==> src/rtl/if_stage_pkg.sv <==
// Shared pipeline definitions for the fetch stage and its neighbours:
// stall-vector bit positions, fetch FSM states, boot PC and IF->ID bus width.
package if_stage_pkg;

  localparam int STALL_W  = 6;
  localparam int STALL_IF = 0;
  localparam int STALL_ID = 1;
  localparam int STALL_EX = 2;
  localparam int STALL_MA = 3;
  localparam int STALL_WB = 4;
  localparam int STALL_CT = 5;

  localparam logic [63:0] RESET_PC_DEFAULT = 64'h0000_0000_8000_0000;

  // pc_valid plus the 64-bit pc
  localparam int IF_ID_BUS_W = 65;

  typedef enum logic {
    S_BOOT,
    S_RUN
  } if_state_e;

  // Redirect targets are always word aligned; the low two bits are dropped.
  function automatic logic [63:0] align4(input logic [63:0] addr);
    return {addr[63:2], 2'b00};
  endfunction

endpackage

==> src/rtl/if_stage_if.sv <==
// Bundle of the fetch stage's pipeline-control inputs, IF->ID outputs and
// instruction SRAM port. master = fetch stage side, slave = environment side.
interface if_stage_if
  import if_stage_pkg::*;
#(
  parameter int PC_W = 64
);

  logic [STALL_W-1:0] stall;
  logic               br_e;
  logic [PC_W-1:0]    br_addr;

  logic               pc_valid;
  logic [PC_W-1:0]    pc;

  logic               inst_sram_en;
  logic [7:0]         inst_sram_we;
  logic [PC_W-1:0]    inst_sram_addr;
  logic [PC_W-1:0]    inst_sram_wdata;

  modport master (
    input  stall, br_e, br_addr,
    output pc_valid, pc,
    output inst_sram_en, inst_sram_we, inst_sram_addr, inst_sram_wdata
  );

  modport slave (
    output stall, br_e, br_addr,
    input  pc_valid, pc,
    input  inst_sram_en, inst_sram_we, inst_sram_addr, inst_sram_wdata
  );

endinterface

==> src/rtl/if_stage_pc_redirect_buf.sv <==
// Holds a redirect that arrives while the PC is frozen and chooses the next
// PC: hold, live redirect, parked redirect, or sequential, in that order.
// Written so later exception/CSR redirect sources can reuse it.
module pc_redirect_buf #(
  parameter int PC_W = 64
) (
  input  logic            clk,
  input  logic            rst_n,
  input  logic            en,
  input  logic            hold,
  input  logic            br_e,
  input  logic [PC_W-1:0] br_addr,
  input  logic [PC_W-1:0] cur_pc,
  output logic [PC_W-1:0] next_pc,
  output logic            pend_v
);

  localparam logic [PC_W-1:0] PC_STEP = PC_W'(4);

  logic [PC_W-1:0] pend_addr;
  logic [PC_W-1:0] br_tgt;
  logic            unused_br_lo;

  assign br_tgt       = {br_addr[PC_W-1:2], 2'b00};
  assign unused_br_lo = ^br_addr[1:0];

  // Park redirects seen during a hold (youngest overwrites) and drop the
  // parked one as soon as the PC is allowed to move.
  always_ff @(posedge clk or negedge rst_n) begin
    if (!rst_n) begin
      pend_v    <= 1'b0;
      pend_addr <= '0;
    end else if (en) begin
      if (hold) begin
        if (br_e) begin
          pend_v    <= 1'b1;
          pend_addr <= br_tgt;
        end
      end else begin
        pend_v <= 1'b0;
      end
    end
  end

  // Next-PC priority: a live redirect beats a parked one; wrap is silent.
  always_comb begin
    next_pc = cur_pc + PC_STEP;
    if (hold) begin
      next_pc = cur_pc;
    end else if (br_e) begin
      next_pc = br_tgt;
    end else if (pend_v) begin
      next_pc = pend_addr;
    end
  end

endmodule

==> src/rtl/if_stage.sv <==
// Instruction-fetch stage: owns the fetch PC, presents pc/pc_valid to decode
// and drives the read-only 64-bit instruction SRAM port.
module if_stage
  import if_stage_pkg::*;
#(
  parameter int              PC_W     = 64,
  parameter logic [PC_W-1:0] RESET_PC = RESET_PC_DEFAULT
) (
  input  logic     clk,
  input  logic     rst_n,
  if_stage_if.master bus
);

  if_state_e       state;
  logic [PC_W-1:0] pc_q;
  logic            pc_valid_q;
  logic            sram_en_q;
  logic [PC_W-1:0] next_pc;
  logic            run;
  logic            unused_pend_v;
  logic            unused_stall;

  assign run          = (state == S_RUN);
  assign unused_stall = ^bus.stall[STALL_W-1:1];

  pc_redirect_buf #(
    .PC_W (PC_W)
  ) u_redirect (
    .clk     (clk),
    .rst_n   (rst_n),
    .en      (run),
    .hold    (bus.stall[STALL_IF]),
    .br_e    (bus.br_e),
    .br_addr (bus.br_addr),
    .cur_pc  (pc_q),
    .next_pc (next_pc),
    .pend_v  (unused_pend_v)
  );

  // Boot spends one idle cycle with RESET_PC already loaded, then runs with
  // fetch enabled forever; the PC only advances in S_RUN.
  always_ff @(posedge clk or negedge rst_n) begin
    if (!rst_n) begin
      state      <= S_BOOT;
      pc_q       <= RESET_PC;
      pc_valid_q <= 1'b0;
      sram_en_q  <= 1'b0;
    end else begin
      case (state)
        S_BOOT: begin
          state      <= S_RUN;
          pc_valid_q <= 1'b1;
          sram_en_q  <= 1'b1;
        end
        S_RUN: begin
          pc_q <= next_pc;
        end
      endcase
    end
  end

  assign bus.pc              = pc_q;
  assign bus.pc_valid        = pc_valid_q;
  assign bus.inst_sram_en    = sram_en_q;
  assign bus.inst_sram_we    = 8'h00;
  assign bus.inst_sram_addr  = {pc_q[PC_W-1:3], 3'b000};
  assign bus.inst_sram_wdata = '0;

  // Every fetch PC, including the boot PC, must be word aligned.
  ap_pc_aligned: assert property (@(posedge clk) pc_q[1:0] == 2'b00)
    else $error("fetch pc not word aligned");

endmodule

==> src/flat_wrapper.sv <==
// flat-port wrapper written by rule: the top's interface ports become plain ports
module if_stage_flat import if_stage_pkg::*;
#(
  parameter int              PC_W     = 64,
  parameter logic [PC_W-1:0] RESET_PC = RESET_PC_DEFAULT
)
  (clk, rst_n, bus_stall, bus_br_e, bus_br_addr, bus_pc_valid, bus_pc, bus_inst_sram_en, bus_inst_sram_we, bus_inst_sram_addr, bus_inst_sram_wdata);
  if_stage_if #(.PC_W(PC_W)) bus_i ();
  input  logic clk;
  input  logic rst_n;
  input wire logic [$bits(bus_i.stall)-1:0] bus_stall;
  input wire logic [$bits(bus_i.br_e)-1:0] bus_br_e;
  input wire logic [$bits(bus_i.br_addr)-1:0] bus_br_addr;
  output wire logic [$bits(bus_i.pc_valid)-1:0] bus_pc_valid;
  output wire logic [$bits(bus_i.pc)-1:0] bus_pc;
  output wire logic [$bits(bus_i.inst_sram_en)-1:0] bus_inst_sram_en;
  output wire logic [$bits(bus_i.inst_sram_we)-1:0] bus_inst_sram_we;
  output wire logic [$bits(bus_i.inst_sram_addr)-1:0] bus_inst_sram_addr;
  output wire logic [$bits(bus_i.inst_sram_wdata)-1:0] bus_inst_sram_wdata;
  assign bus_i.stall = bus_stall;
  assign bus_i.br_e = bus_br_e;
  assign bus_i.br_addr = bus_br_addr;
  assign bus_pc_valid = bus_i.pc_valid;
  assign bus_pc = bus_i.pc;
  assign bus_inst_sram_en = bus_i.inst_sram_en;
  assign bus_inst_sram_we = bus_i.inst_sram_we;
  assign bus_inst_sram_addr = bus_i.inst_sram_addr;
  assign bus_inst_sram_wdata = bus_i.inst_sram_wdata;
  if_stage #(.PC_W(PC_W), .RESET_PC(RESET_PC)) u_core (.clk(clk), .rst_n(rst_n), .bus(bus_i));
endmodule
==> config.mk <==
export PLATFORM = ihp-sg13g2
export DESIGN_NAME = if_stage_flat
export DESIGN_NICKNAME = d
export VERILOG_FILES = /design/src/rtl/if_stage_pkg.sv /design/src/rtl/if_stage_if.sv /design/src/rtl/if_stage_pc_redirect_buf.sv /design/src/rtl/if_stage.sv /design/src/flat_wrapper.sv
export SDC_FILE = /design/constraint.sdc
export NUM_CORES = 1
export LEC_CHECK = 0
export BUFFER_PORTS_ARGS = -buffer_cell sg13g2_buf_4
export CAP_MARGIN = 20
export CORE_AREA = 25 25 189 192
export CTS_BUF_LIST = sg13g2_buf_4 sg13g2_buf_8 sg13g2_buf_16
export CTS_CLUSTER_SIZE = 6
export DETAILED_ROUTE_END_ITERATION = 10
export DIE_AREA = 0 0 214 217
export GPL_TIMING_DRIVEN = 1
export PLACE_DENSITY = 0.93
export SKIP_CTS_REPAIR_TIMING = 1
export SYNTH_ARGS = -nofsm -noshare
export SYNTH_HDL_FRONTEND = slang
export SYNTH_SLANG_ARGS = --single-unit
==> constraint.sdc <==
create_clock -name clk -period 2 [get_ports clk]
set_input_delay 0.1 -clock clk [delete_from_list [all_inputs] [get_ports clk]]
set_output_delay 0.1 -clock clk [all_outputs]
set_load 0.02 [all_outputs]
Word level (Yosys, flattened, before mapping):

Index checks and enable logic that the tools add are counted.

* word-level logic and storage cells: 15
* bits in registers: 129
* input port bits: 73

* equality and inequality tests: 1
* add/sub/neg operators: 1
* reduce and logical (&&, ||, !) cells: 3
* bitwise logic cells: 1
* muxes and demuxes: 4

Operator list (count)
* $mux 64: 2
* $add 64x3->64 const B: 1
* $reduce_and 2->1: 2
* $reduce_and 3->1: 1
* $mux 1: 2
* $ne 2x1->1 const B: 1
* $not 1->1: 1

Depth between registers and ports, before layout:

* depth in word-level cells: 3
* depth in mapped cells: 9

Modules after synthesis:

Synthesis repeated with hierarchy kept, for this count alone.

* cell total of the unflattened synthesis: 1067
* area total of the unflattened synthesis: 16264.1 sq um

Modules (own cells, without submodules)
* pc_redirect_buf: area each 10563.3 sq um, cells each 788, instances 1
* if_stage: area each 5700.8 sq um, cells each 279, instances 1

Least setup slack after synthesis:

Ideal clock, no wire load.

* path type: register -> register
* start: register u_core.pc_q[6], in the netlist u_core.bus.pc[6]
* end: register u_core.pc_q[29], in the netlist u_core.bus.pc[29]
* cell stages (with the launch flop): 9
* buffers on the path: 2
* clock period less this slack: 1.520 ns
* required time: 1.877 ns
* arrival: 1.398 ns
* setup slack: 0.480 ns
* cells stage by stage: dfrbpq_1 > and3_1 > buf_1 > nand4_1 > buf_8 > nor4_1 > nand4_1 > mux2_1 > o21ai_1

* word-level cells in the longest chain between the ends: 3

RTL lines
* start, declared: RTL line if_stage.sv:15 `logic [PC_W-1:0] pc_q;`
* start signal, assigned: RTL line if_stage.sv:56 `pc_q <= next_pc;`
* $add 64x3->64: RTL line if_stage_pc_redirect_buf.sv:47 `next_pc = cur_pc + PC_STEP;`
* $mux 64: RTL line if_stage_pc_redirect_buf.sv:52 `end else if (pend_v) begin`
* $mux 64: RTL line if_stage_pc_redirect_buf.sv:50 `end else if (br_e) begin`

Every way passes these cells.
A chain may end at the register's enable or synchronous reset.

Final worst setup path:

* start: register u_core.pc_q[3], in the netlist u_core.bus.pc[3]
* end: register u_core.pc_q[33], in the netlist u_core.bus.pc[33]

Same word-level chain as after synthesis.

==> summary.md <==
| Metric | Value |
|---|---|
| Period Utilization, post-route | `94.2%` |
| Crit Reg-Reg Startpoint | `u_core.bus.pc[3]` |
| CTS H-tree lvls | `5` |
| Worst VDD drop | `22.1 mV` |
| Cell depth of the worst hold path | `3` |
| Count of pins on the block boundary | `275` |
| Power per unit of standard cell area | `504 mW/mm2` |
| Launching element type of the critical path | `flop` |
| Static leakage | `654 nW` |
| Vias in the first global route | `7596` |
| Max-cap check violation count | `0` |
| Final antenna diode count | `0` |
| Number of buffer and inverter instances along the worst setup path | `2` |
| Total negative setup slack | `0 ps` |
| Number of violations reported at the end of detailed-routing iteration 0 | `809` |
| CTS Sinks | `127` |
| Core Util, Final | `72.2%` |
| Final hold viol count | `0` |
| Worst Hold Launch | `bus_stall[0]` |
| Simple logic cell fraction of the synthesized area | `19.2%` |
| Overall die height | `217 um` |
| Total GRT Usage | `10.8%` |
| Routed WL per cell | `33.8 um` |
| Crit-path cells | `and3_1 -> buf_1 -> and2_1 -> nand4_1 -> buf_1 -> nor4_1 -> a221oi_1 -> o21ai_1` |
| Xor and xnor area share after synthesis | `0%` |
| Fill cell total of the finished layout | `1072` |
| Type of the worst setup path | `reg -> reg` |
| DRT Wirelength | `41.1 mm` |
| Most used cell along the critical path | `sg13g2_buf_1` |
| Hold_ws | `77.0 ps` |
| Largest area contributor in the synthesized netlist | `sg13g2_dfrbpq_1` |
| Reg2Reg Depth | `8` |
| First-pass GRT wire length | `57.1 mm` |
| Number of clock buffers inserted by TritonCTS | `49` |
| Yosys reg bits | `127` |
| Final-report max-slew violation count | `0` |
| Count leader, synth | `sg13g2_buf_1` |
| Top cell types by occurrence after synthesis | `sg13g2_buf_1, sg13g2_dfrbpq_1, sg13g2_o21ai_1` |
| Slew at the pin closest to its max-slew limit | `457 ps` |
| Maximum buffer depth of the clock tree | `3` |
| Max-slew headroom | `81.8%` |
| Die ar. | `0.0464 mm2` |
| Largest stage delay on the critical path | `310 ps` |
| Number of max-fanout violations in the final report | `1` |
| Via Count | `7903` |
| Critical Path Sink Type | `flop` |
| Cell with the biggest individual delay on the critical path | `sg13g2_nand4_1` |
| Placer congestion estimate | `0.592` |
| Proportion of synthesized area in mux cells | `8.29%` |
| Critical path's top delay family | `simple AND/OR/NAND/NOR gates` |
| Vias per cell | `6.51` |
| Placeable Area | `0.0265 mm2` |
| Unrepaired setup endpoints after global routing | `false` |
| Failing checks | `fanout limit` |
| Number of remaining DRC errors | `0` |
| Setup violations, final | `0` |
| Starting density of the core | `52.8%` |
| Sequential-to-total area share from yosys stat | `44.4%` |
| Max FO, Critical Path | `7` |
| Row count | `43` |
| I/O Buffers | `190` |
| Post-synthesis average cell area | `15.1 um2` |
| Path length in cells of the critical path | `8` |
| Well-Tap Cells | `0` |
| Required time of the critical path | `2230 ps` |
| Path category of the worst min-delay check | `in -> reg` |
| Post-synth cell types | `33` |
| Most used flip-flop cell after synthesis | `sg13g2_dfrbpq_1` |
| Layout Area Growth over Synthesis | `36.7%` |
| Post-detailed-route count of antenna-violating nets | `0` |
| WL Metal4 | `3.00 mm` |
| Clk_skew | `7.85 ps` |
| Largest net degree at the start of global routing | `17` |
| Congestion Overflow GR | `0` |
| Metal3 wirelength from detailed routing | `18.2 mm` |
| Post-CTS clock slew at the launch and capture registers of the worst setup and hold paths | `20 ps` |
| Yosys synthesis warning count | `1` |
| Ratio of cells with drive above 1 in the final layout | `21.3%` |
| Run status | `finished with violations` |
| Post-synth top area share | `44.4%` |
| Dominant combinational cell family by area after synthesis | `simple AND/OR/NAND/NOR gates` |
| Worst EP arrival | `2110 ps` |
| Compound-Gate Fraction of Synth Area | `15.5%` |
| Net count reported at finish | `1288` |
| TritonCTS clock tree | `done` |
| Routed length on Metal2 | `19.8 mm` |
| Cell at the root of the clock tree | `sg13g2_buf_8` |
| Timing startpoint of the critical path | `u_core.bus.pc[3]` |
| Horizontal extent of the die | `214 um` |
| Antenna violations before repair | `0` |
| Clock insertion delay at the later pin of the skew report | `360 ps` |
| Post-layout minimum cycle time | `1880 ps` |
| Cell area after synthesis | `0.0140 mm2` |
| Maximum frequency from static timing analysis | `531 MHz` |
| Dpl hpwl | `30.5 mm` |
| Initial DRT Pass Iterations | `5` |
| Gate count after technology mapping | `927` |
| Top area cells in the synthesized netlist | `sg13g2_dfrbpq_1, sg13g2_buf_1, sg13g2_mux2_1, sg13g2_o21ai_1, sg13g2_a221oi_1` |
==> placed cells by master, fill, tap and decap left out, drive strengths merged <==
master / count
or4: 5
and2: 16
inv: 31
o21ai: 73
nor2: 59
nand4: 23
nand2b: 14
mux2: 64
dlygate4sd3: 62
a22oi: 42
tielo: 77
a21oi: 51
nor4: 21
a21o: 10
buf: 354
nor3: 23
nand3: 41
nor2b: 6
and3: 8
tiehi: 1
or3: 5
or2: 6
nand2: 50
dfrbpq: 127
a221oi: 32
and4: 9
nand3b: 4
==> layer usage <==
layer	vias to the layer above	GRT usage, %	part of all wire, %
Metal2	3705	25.7	48
Metal4	9	0.613	7.3
Metal3	414	17.6	44
Metal5	-	0.0302	0.17
Metal1	3775	-	-
==> flip-flops by register name (all words and copies together) (netlist names) <==
signal                       flops
u_core.bus.inst_sram_en          1
u_core.bus.pc                   62
u_core.run                       1
u_core.u_redirect.pend_addr     62
u_core.u_redirect.pend_v         1
==> tightest hold or removal path, delay by kind of cell <==
family / cells / cell delay (ps)
buf+inv: 1 / 70
simple gates: 2 / 190
==> final timing paths <==
check / slack, ps / to
min in group asynchronous: 90 / u_core.bus.pc[22]
max in group asynchronous: 1370 / u_core.run
min reg2reg: 300 / u_core.u_redirect.pend_addr[24]
max reg2reg: 120 / u_core.bus.pc[33]
min: 80 / u_core.u_redirect.pend_v
max: 120 / u_core.bus.pc[33]
==> through the flow <==
| stage | cell area (um2) | worst slack [ps] | cells | power [mW] |
|---|---|---|---|---|
| after floorplan | 14600 | 480 | 1003 | 5.32 |
| after global placement | 16600 | 240 | 1100 | 6.14 |
| after detailed placement | 16600 | 187 | 1100 | 6.21 |
| after CTS | 18100 | 141 | 1150 | 9.53 |
| after global routing | 19200 | 24.8 | 1214 | 9.97 |
| final | 19200 | 116 | 1214 | 9.65 |
==> cells by family (layout without fill, tap and decap cells) <==
family / Yosys count / in the layout
mux: 64 / 64
other cells: 2 / 78
buf+inv: 236 / 447
simple gates: 290 / 290
flops: 127 / 127
compound gates: 208 / 208
==> area by class of cell <==
type                    count  area (um2)  share of cell area, %
tie cells                  78         566                   2.96
repair buffers            367        4650                   24.3
flip-flops and latches    127        6220                   32.5
multi-input cells         562        6040                   31.5
inverters                  30         163                  0.853
clock inverters             1        5.44                 0.0284
clock buffers              49        1500                   7.85
==> where the power goes <==
group	total [mW]	internal (mW)	switching, mW
logic	1.94	0.922	1.02
registers	4.39	4.03	0.360
clock network	3.32	2.37	0.957
No activity file was read; power rests on OpenSTA's default activity.
